===== src/rtl/kpg_pkg.sv =====
// Shared types for the KPG serial adder: carry symbols,
// FSM state encoding and the per-bit symbol helper.
package kpg_pkg;

  typedef logic [1:0] kpg_t;

  // 2'b10 is never produced; consumers treat it as KILL
  localparam kpg_t KILL = 2'b00;
  localparam kpg_t PROP = 2'b01;
  localparam kpg_t GEN  = 2'b11;

  typedef logic [1:0] state_t;

  localparam state_t IDLE = 2'b00;
  localparam state_t RUN  = 2'b01;
  localparam state_t DONE = 2'b10;

  function automatic kpg_t kpg_of(
    input logic a,
    input logic b
  );
    kpg_t s;
    s = KILL;
    if (a & b)
      s = GEN;
    else if (a ^ b)
      s = PROP;
    return s;
  endfunction

endpackage


===== src/rtl/kpg_step.sv =====
// One bit-slice of the KPG adder: sum bit and next carry symbol.
// Ports: a_bit, b_bit, carry_state in; sum_bit, next_carry_state out.
module kpg_step
  import kpg_pkg::*;
(
  input  logic a_bit,
  input  logic b_bit,
  input  kpg_t carry_state,
  output logic sum_bit,
  output kpg_t next_carry_state
);

  kpg_t sym;
  logic c_in;

  // only an exact GEN counts as a carry; anything else is KILL
  assign c_in = (carry_state == GEN);
  assign sym  = kpg_of(a_bit, b_bit);

  assign sum_bit = a_bit ^ b_bit ^ c_in;

  assign next_carry_state =
    (sym == PROP) ? (c_in ? GEN : KILL) : sym;

endmodule


===== src/rtl/kpg_serial_adder.sv =====
// Bit-serial KPG adder, LSB first, valid/ready on both sides.
// Ports: clk, rst (async high), in_valid/in_ready/a/b/cin,
// out_valid/out_ready/sum/cout, ovf when KPG_ADD_OVF_EN is defined.
module kpg_serial_adder
  import kpg_pkg::*;
#(
  parameter int WIDTH = 8
) (
  input  logic             clk,
  input  logic             rst,
  input  logic             in_valid,
  output logic             in_ready,
  input  logic [WIDTH-1:0] a,
  input  logic [WIDTH-1:0] b,
  input  logic             cin,
  output logic             out_valid,
  input  logic             out_ready,
  output logic [WIDTH-1:0] sum,
  output logic             cout
`ifdef KPG_ADD_OVF_EN
  ,
  output logic             ovf
`endif
);

  localparam int CW = $clog2(WIDTH);
  localparam logic [CW-1:0] LAST = CW'(WIDTH - 1);

  state_t          state;
  logic [CW-1:0]   cnt;
  logic [WIDTH-1:0] a_q;
  logic [WIDTH-1:0] b_q;
  logic [WIDTH-1:0] sum_q;
  kpg_t            carry_q;

  logic            s_bit;
  kpg_t            c_next;

  kpg_step u_step (
    .a_bit            (a_q[0]),
    .b_bit            (b_q[0]),
    .carry_state      (carry_q),
    .sum_bit          (s_bit),
    .next_carry_state (c_next)
  );

  assign in_ready  = (state == IDLE);
  assign out_valid = (state == DONE);
  assign sum       = sum_q;
  assign cout      = (carry_q == GEN);

  always_ff @(posedge clk or posedge rst) begin
    if (rst) begin
      state   <= IDLE;
      cnt     <= '0;
      a_q     <= '0;
      b_q     <= '0;
      sum_q   <= '0;
      carry_q <= KILL;
    end else begin
      unique case (state)
        IDLE: begin
          if (in_valid) begin
            a_q     <= a;
            b_q     <= b;
            carry_q <= cin ? GEN : KILL;
            cnt     <= '0;
            state   <= RUN;
          end
        end
        RUN: begin
          // sum enters at the MSB so it is LSB-aligned after WIDTH shifts
          sum_q   <= {s_bit, sum_q[WIDTH-1:1]};
          a_q     <= a_q >> 1;
          b_q     <= b_q >> 1;
          carry_q <= c_next;
          if (cnt == LAST)
            state <= DONE;
          else
            cnt <= cnt + CW'(1);
        end
        DONE: begin
          if (out_ready)
            state <= IDLE;
        end
        default: state <= IDLE;
      endcase
    end
  end

`ifdef KPG_ADD_OVF_EN
  logic ovf_q;

  // on the last bit carry_q is the carry into the MSB
  always_ff @(posedge clk or posedge rst) begin
    if (rst)
      ovf_q <= 1'b0;
    else if (state == RUN && cnt == LAST)
      ovf_q <= (carry_q == GEN) ^ (c_next == GEN);
  end

  assign ovf = ovf_q;
`endif

endmodule


===== config.mk =====
export PLATFORM = ihp-sg13g2
export DESIGN_NAME = kpg_serial_adder
export DESIGN_NICKNAME = d
export VERILOG_FILES = /design/src/rtl/kpg_pkg.sv /design/src/rtl/kpg_step.sv /design/src/rtl/kpg_serial_adder.sv
export SDC_FILE = /design/constraint.sdc
export NUM_CORES = 1
export LEC_CHECK = 0
export BUFFER_PORTS_ARGS = -buffer_cell sg13g2_buf_2
export CAP_MARGIN = 20
export CELL_PAD_IN_SITES_DETAIL_PLACEMENT = 1
export CELL_PAD_IN_SITES_GLOBAL_PLACEMENT = 2
export CORE_MARGIN = 20
export CORE_UTILIZATION = 37
export CTS_CLUSTER_SIZE = 7
export DETAILED_ROUTE_END_ITERATION = 16
export PLACE_DENSITY_LB_ADDON = 0.1
export REMOVE_ABC_BUFFERS = 1
export SLEW_MARGIN = 15
export SYNTH_ARGS = -nofsm -noshare
export SYNTH_HDL_FRONTEND = slang
export SYNTH_HIERARCHICAL = 1
export SYNTH_SLANG_ARGS = --single-unit

===== constraint.sdc =====
create_clock -name clk -period 1.1 [get_ports clk]
set_input_delay 0.055 -clock clk [delete_from_list [all_inputs] [get_ports clk]]
set_output_delay 0.055 -clock clk [all_outputs]
set_load 0.05 [all_outputs]

==> results of run 1 <==
sequential cells by signal, indices dropped and copies added, names as in the netlist:
signal   cells
carry_q      2
b_q          8
sum          8
state        2
cnt          3
a_q          8
routing by layer:
metal   GRT usage [%]  vias up  part of all wire, %
Metal5              0        -                    0
Metal4              0        0                 0.50
Metal3           6.87        4                   40
Metal2           13.6      551                   59
Metal1              -      622                    -
synth_stat cells:
| library cell | instances |
|---|---|
| sg13g2_a21o_1 | 2 |
| sg13g2_a21oi_1 | 5 |
| sg13g2_a22oi_1 | 16 |
| sg13g2_and2_1 | 2 |
| sg13g2_and3_1 | 1 |
| sg13g2_buf_1 | 1 |
| sg13g2_buf_16 | 1 |
| sg13g2_buf_2 | 6 |
| sg13g2_buf_8 | 5 |
| sg13g2_dfrbpq_1 | 31 |
| sg13g2_inv_1 | 3 |
| sg13g2_mux2_1 | 8 |
| sg13g2_nand2_1 | 6 |
| sg13g2_nand2b_1 | 1 |
| sg13g2_nand3_1 | 2 |
| sg13g2_nor2_1 | 3 |
| sg13g2_nor2_2 | 1 |
| sg13g2_nor2b_1 | 6 |
| sg13g2_nor2b_2 | 1 |
| sg13g2_o21ai_1 | 38 |
| sg13g2_xnor2_1 | 1 |
| sg13g2_xor2_1 | 1 |
power by group:
group | total (mW) | internal (mW) | switching [mW]
Clock | 0.568 | 0.301 | 0.266
Combinational | 1.46 | 0.632 | 0.826
Sequential | 2.43 | 2.21 | 0.218
Total | 4.46 | 3.14 | 1.31
path summary, 6_finish.rpt:
kind	from	slack (ns)	to
worst max-delay path	state[1]	0.11	out_valid
worst min-delay path	b[7]	0.02	b_q[7]
worst max register to register	state[0]	0.13	sum[1]
max in group asynchronous	rst	0.61	b_q[4]
min in group asynchronous	rst	0.18	cnt[0]
worst min register to register	a_q[2]	0.30	a_q[2]
layout make-up:
class / instances / area (µm²)
Clock buffer: 9 / 131
Clock inverter: 1 / 5.44
Multi-Input combinational cell: 94 / 969
Sequential cell: 31 / 1520
Inverter: 3 / 16.3
Fill cell: 453 / 3650
Timing Repair Buffer: 50 / 492
logic make-up (layout without fill, tap and decap cells):
group                     count (synthesis)  after routing  share of synthesized area, %
AOI/OAI and AO/OA                        61             61                          21.6
DFF                                      31             31                          55.7
and+or+nand+nor                          23             23                          7.39
buffers and inverters                    16             63                          8.86
muxes                                     8              8                          5.33
xor gates and xnor gates                  2              2                          1.07
worst max-delay path, cell delays in order (launching register included):
cell             delay [ns]
sg13g2_dfrbpq_1        0.25
sg13g2_buf_1           0.16
sg13g2_nor2b_1         0.14
sg13g2_buf_2           0.17
timing repair:
action / in CTS / in global routing
resized for setup: 2 / 2
setup endpoints to repair: 1 / 1
hold buffers: 1 / 0
hold endpoints to repair: 1 / 0
==> results.yml, run 1 <==
timing:
  setup_tns_ns: 0
  timing_max_transition_violations_final: 0
  final.hold.worst_slack_ns: 0.0247
  fin_crit_ns: 0.992
  setup_viol_count_final: 0
  max_transition_margin_pct: 90.3
  fmax_ghz: 1.01
  worstMarginPinSlew_ns: 0.244
  min_period_over_period_pct: 90.1
  grt_setup_unrepaired: "false"
  timing.final.ws_setup_ns: 0.108
  timing_hold_violations_final: 0
  max_fanout_violation_count: 0
  skew_ns: 0.00371
die:
  tapcell.inserted: 0
  die_width_um: 126
  floorplan.core_area_um2: 6780
  die_outline_area_um2: 15800
  placementRows: 21
  initial_utilization_pct: 40.2
  floorplan.die.height_um: 126
  ioPinCount: 32
route:
  detailed_routed_wire_length_on_metal3_um: 2120
  drt-initial-drc-count: 93
  drt_wl_total_um: 5250
  drt-wirelength-per-cell_um: 27.9
  drc: 0
  detailroute.wirelength.metal4_um: 26
  drt-vias-per-instance: 6.26
  drt_pre_antenna_iters: 3
  wl_metal2_um: 3100
  route.vias.total: 1177
  drtAntennaViolNets: 0
setup_path:
  required_ns: 1.04
  crit_path_start_kind: "register"
  timing.setup.critical_path_class: "register to output pin"
  critical_path.max_fanout: 7
  worst_r2r_path_depth: 3
  worst_ep_arrival_time_ns: 0.94
  worst_setup_ep_type: "output pin"
place:
  preCtsSetupSlack_ns: 0.142
  port_buffers: 31
  global_placer_s_final_weighted_congestion: 0.476
  dp_hpwl_um: 3940
  placed_area_um2: 2970
  dp_cells: 177
clock_tree:
  cts_num_sinks: 31
  cts_root_buffer: "sg13g2_buf_4"
  clk_transition_reported_paths_ns: 0.04
  cts_made_buffers: 9
  worstSkewPairLatency_ns: 0.22
  clockBufferDepth: 2
  cts_max_level: 3
  tritoncts: "done"
  cts_setup_buffers: 0
flow_run:
  max-cap-violations: 0
synth:
  synth_top_cells_by_area: "sg13g2_dfrbpq_1 (56%), sg13g2_o21ai_1 (13%), sg13g2_a22oi_1 (6.4%), sg13g2_mux2_1 (5.3%), sg13g2_buf_8 (4.3%)"
  synth_seq_area_share_pct: 55.7
  post-synth-top-area-cell: "sg13g2_dfrbpq_1"
  combined_area_of_all_synthesized_cells_um2: 2730
  syn_inst: 141
  synth_area_per_cell_um2: 19.3
  count_of_state_elements_after_synthesis: 31
  yosys_warnings: 4
  yosys.area.top_type_share_pct: 55.7
  yosys.cell_types.count: 22
global_route:
  number_of_antenna_violations_at_the_first_check_in_global_routing: 0
  groute.usage.overall_pct: 4.90
  gr-total-overflow: 0
  grt_start_max_net_pins: 9
  first_global_vias: 1296
  grt_pass1_wl_um: 8420
layout:
  final_net_count: 210
  synthToLayoutAreaGrowth_pct: 14.9
  layout.core_utilization_pct: 46.2
  number_of_diodes: 0
  final_cell_mix: "sg13g2_o21ai_1 (38), sg13g2_buf_2 (35), sg13g2_dfrbpq_1 (31)"
  final_cell_area_um2: 3130
  final-instance-count-excl-fill: 188
  mostFrequentLayoutCell: "sg13g2_o21ai_1"
  final_layout_size_suffix_gt1_share_pct: 27.1
run_status:
  status: "finished, final reports clean"
pwr:
  power_per_cell_area_nw_per_um2: 1420
  p_leak_nw: 230
  irDropWorstVdd_mv: 10.8
  report.power.total_mw: 4.46
hold_path:
  hold_path.class: "input port to register"
  hold-path-cell-count: 3
No activity file was read; power rests on OpenSTA's default activity.
==> run 2: changes to the inputs <==
Settings changed: CORE_ASPECT_RATIO set to 0.8.
==> results.yml, run 2 (synthesis results as in run 1) <==
route:
  wl_metal2_um: 3040
  drtAntennaViolNets: 0
  drt-vias-per-instance: 5.99
  detailed_routed_wire_length_on_metal3_um: 2260
  drc: 0
  detailroute.wirelength.metal4_um: 15
  drt-initial-drc-count: 45
  drt_wl_total_um: 5310
  drt_pre_antenna_iters: 4
  route.vias.total: 1151
  drt-wirelength-per-cell_um: 27.7
  highest-signal-layer: "Metal4"
setup_path:
  worst_ep_arrival_time_ns: 0.93
  rr_startpoint: "state[1]"
  crit_path_start_kind: "register"
  setup.reg_to_reg.worst_slack_ns: 0.20
  worst_setup_ep_type: "output pin"
  endpoint: "in_ready"
  required_ns: 1.04
  critical_path.reg2reg.endpoint: "a_q[4]"
  timing.setup.critical_path_class: "register to output pin"
  worst_r2r_path_depth: 4
  critical_path.max_fanout: 8
  crit_path_start: "state[1]"
timing:
  fin_crit_ns: 0.983
  max_fanout_violation_count: 0
  max_transition_margin_pct: 89.8
  timing_max_transition_violations_final: 0
  setup_viol_count_final: 0
  final.hold.worst_slack_ns: 0.0174
  min_period_over_period_pct: 89.3
  fmax_ghz: 1.02
  timing.final.ws_setup_ns: 0.117
  skew_ns: 0.00333
  worstMarginPinSlew_ns: 0.256
  timing_hold_violations_final: 0
  grt_setup_unrepaired: "false"
layout:
  final_net_count: 214
  synthToLayoutAreaGrowth_pct: 14.4
  mostFrequentLayoutCell: "sg13g2_o21ai_1"
  number_of_diodes: 0
  final_layout_size_suffix_gt1_share_pct: 25.0
  final_cell_mix: "sg13g2_o21ai_1 (38), sg13g2_buf_2 (36), sg13g2_dfrbpq_1 (31)"
global_route:
  first_global_vias: 1247
  grt_start_max_net_pins: 9
  groute.usage.overall_pct: 4.87
  number_of_antenna_violations_at_the_first_check_in_global_routing: 0
  gr-total-overflow: 0
  grt_pass1_wl_um: 8220
clock_tree:
  cts_max_level: 3
  clockBufferDepth: 2
  ctsResizeCount: 0
  worstSkewPairLatency_ns: 0.22
  clk_transition_reported_paths_ns: 0.04
  cts_num_sinks: 31
  tritoncts: "done"
  cts_root_buffer: "sg13g2_buf_4"
  cts_setup_buffers: 0
  cts_made_buffers: 9
run_status:
  status: "finished, final reports clean"
pwr:
  power_per_cell_area_nw_per_um2: 1420
  irDropWorstVdd_mv: 8.33
  p_leak_nw: 232
die:
  placementRows: 19
  die_outline_area_um2: 15900
  floorplan.core_area_um2: 6860
  initial_utilization_pct: 39.7
  ioPinCount: 32
  floorplan.die.height_um: 117
  die_width_um: 136
  tapcell.inserted: 0
place:
  port_buffers: 31
  global_placer_s_final_weighted_congestion: 0.494
  dp_hpwl_um: 4160
  preCtsSetupSlack_ns: 0.220
flow_run:
  max-cap-violations: 0
hold_path:
  hold_path.class: "input port to register"
## run 2: cell count changes in the layout (fill, tap and decap cells not counted), sizes merged
cell	delta
buf	+4
## run 2: area by class of cell
| cell class | instances | area (µm²) |
|---|---|---|
| Fill cell | 478 | 3740 |
| Sequential cell | 31 | 1520 |
| Multi-Input combinational cell | 94 | 965 |
| Timing Repair Buffer | 54 | 483 |
| Clock buffer | 9 | 131 |
| Inverter | 3 | 16.3 |
| Clock inverter | 1 | 5.44 |
## run 2: worst min path at each step
stage | startpoint | to | slack (ns) | depth (start not counted)
6_report | b[7] | b_q[7] | 0.02 | 3
5_1_grt | out_ready | state[1] | 0.002 | 3
4_1_cts | b[7] | b_q[7] | 0.009 | 3
3_5_place_dp | a[7] | a_q[7] | 0.23 | 3
3_3_place_gp | a[7] | a_q[7] | 0.23 | 3
2_1_floorplan | in_valid | a_q[7] | 0.15 | 2
## run 2: where the power goes
part | switching (mW) | internal (mW)
Sequential | 0.218 | 2.21
Combinational | 0.823 | 0.603
Clock | 0.264 | 0.301
## run 2: routing by layer
layer | global-route usage (%) | vias to the layer above
Metal5 | 0 | -
Metal1 | - | 631
Metal4 | 0 | 0
Metal2 | 12.7 | 518
Metal3 | 7.29 | 2
## run 2: timing repair
| action | CTS | global route |
|---|---|---|
| setup endpoints to repair | 0 | 0 |
| hold endpoints to repair | 1 | 0 |
| hold buffers | 1 | 0 |
## run 2: stage by stage
stage	power [mW]	area (µm²)	std cells	setup TNS (ns)	util (%)
after floorplan	3.37	2500	128	-2.11	-
after global placement	3.83	2970	181	0	43.2
after detailed placement	3.89	2970	181	0	43.2
after CTS	4.47	3120	192	0	45.5
after global routing	4.65	3120	192	0	45.5
final	4.42	3120	192	0	45.5
## run 2: worst max-delay path, stage by stage, from the launching register on
cell	delay, ns
sg13g2_dfrbpq_1	0.24
sg13g2_buf_2	0.15
sg13g2_nor2_1	0.13
sg13g2_buf_2	0.18
==> run 3: changes to the inputs <==
Settings changed: BUFFER_PORTS_ARGS -buffer_cell sg13g2_buf_2 to not set, CORE_UTILIZATION 37 to 41, DONT_BUFFER_PORTS set to 1.
==> results.yml, run 3 (synthesis results as in run 1) <==
run_status:
  status: "finished, final reports clean"
layout:
  final_net_count: 194
  final_cell_area_um2: 3050
  number_of_diodes: 0
  final_cell_mix: "sg13g2_o21ai_1 (38), sg13g2_dfrbpq_1 (31), sg13g2_a22oi_1 (16)"
  num-fill-cells: 402
  mostFrequentLayoutCell: "sg13g2_o21ai_1"
  final_layout_size_suffix_gt1_share_pct: 9.88
  synthToLayoutAreaGrowth_pct: 11.9
  layout.core_utilization_pct: 49.4
clock_tree:
  clk_transition_reported_paths_ns: 0.04
  cts_setup_buffers: 0
  cts_made_buffers: 9
  tritoncts: "done"
  cts_root_buffer: "sg13g2_buf_4"
  cts_num_sinks: 31
  worstSkewPairLatency_ns: 0.22
  clockBufferDepth: 2
  cts_max_level: 3
die:
  die_outline_area_um2: 14800
  placementRows: 18
  tapcell.inserted: 0
  initial_utilization_pct: 44.2
  floorplan.core_area_um2: 6170
  die_width_um: 131
  ioPinCount: 32
  floorplan.die.height_um: 113
setup_path:
  critical_path.max_fanout: 8
  worst_setup_ep_type: "output pin"
  required_ns: 1.04
  crit_path_start: "state[1]"
  timing.setup.critical_path_class: "register to output pin"
  rr_startpoint: "state[1]"
  crit_path_start_kind: "register"
  worst_ep_arrival_time_ns: 0.95
timing:
  worstMarginPinSlew_ns: 0.276
  fmax_ghz: 0.999
  min_period_over_period_pct: 91.0
  timing_max_transition_violations_final: 0
  setup_tns_ns: 0
  skew_ns: 0.00464
  setup_viol_count_final: 0
  timing_hold_violations_final: 0
  timing.final.ws_setup_ns: 0.0989
  fin_crit_ns: 1.00
  max_transition_margin_pct: 89.0
  max_fanout_violation_count: 0
  grt_setup_unrepaired: "false"
global_route:
  gr-total-overflow: 0
  groute.usage.overall_pct: 5.21
  grt_pass1_wl_um: 8230
  number_of_antenna_violations_at_the_first_check_in_global_routing: 0
  first_global_vias: 1255
  grt_start_max_net_pins: 9
route:
  drt_wl_total_um: 5290
  drt-vias-per-instance: 6.59
  drt-wirelength-per-cell_um: 30.7
  drt-initial-drc-count: 49
  drt_pre_antenna_iters: 4
  drc: 0
  route.vias.total: 1134
  drtAntennaViolNets: 0
place:
  placed_area_um2: 2680
  dp_hpwl_um: 3750
  preCtsSetupSlack_ns: 0.162
  port_buffers: 0
  global_placer_s_final_weighted_congestion: 0.482
pwr:
  p_leak_nw: 199
  power_per_cell_area_nw_per_um2: 1420
  report.power.total_mw: 4.33
  irDropWorstVdd_mv: 4.76
hold_path:
  hold_path.class: "input port to register"
  hp-start: "cin"
flow_run:
  max-cap-violations: 0
## run 3: cell types whose count changed in the layout (fill, tap and decap cells not counted), sizes merged
cell / change
buf: -33
dlygate4sd3: +13
## run 3: what timing repair did
action | 4_1_cts | 5_1_grt
hold buffers | 14 | 0
setup endpoints to repair | 0 | 1
gates resized for setup | 0 | 1
hold endpoints to repair | 16 | 0
## run 3: layer usage
metal / track usage, % / wire length [µm] / vias to the layer above
Metal3: 7.62 / 2200 / 12
Metal5: 0 / 0 / -
Metal1: - / - / 590
Metal2: 14.2 / 3010 / 532
Metal4: 0 / 70 / 0
## run 3: worst paths after layout
| check | to | slack (ns) | depth (start not counted) |
|---|---|---|---|
| max | in_ready | 0.1 | 3 |
| min | carry_q[0] | 0.004 | 2 |
| max reg2reg | b_q[5] | 0.12 | 4 |
| min reg2reg | a_q[1] | 0.30 | 2 |
| max in group asynchronous | b_q[0] | 0.66 | 3 |
| min in group asynchronous | sum[1] | 0.05 | 1 |
## run 3: metrics by stage
| step | hold WS (ns) | std cells |
|---|---|---|
| detailed placement | 0.163 | 148 |
| CTS | 0.00568 | 172 |
| global route | 0.00547 | 172 |
| global placement | 0.159 | 148 |
| floorplan | 0.152 | 128 |
| finish | 0.00420 | 172 |
## run 3: worst max-delay path: stages (launching register included)
cell and delay [ns]:
sg13g2_dfrbpq_1 0.24, sg13g2_buf_1 0.18, sg13g2_nor2_1 0.13, sg13g2_buf_2 0.18
## run 3: cell type report
type | count | area, µm² | area share (%)
flip-flops and latches | 31 | 1520 | 49.8
multi-input cells | 94 | 965 | 31.6
repair buffers | 34 | 414 | 13.6
clock buffers | 9 | 131 | 4.28
inverters | 3 | 16.3 | 0.535
clock inverters | 1 | 5.44 | 0.178
## run 3: power breakdown
| part | switching [mW] | internal [mW] |
|---|---|---|
| Sequential | 0.468 | 2.21 |
| Clock | 0.276 | 0.301 |
| Combinational | 0.561 | 0.510 |
| Total | 1.30 | 3.02 |
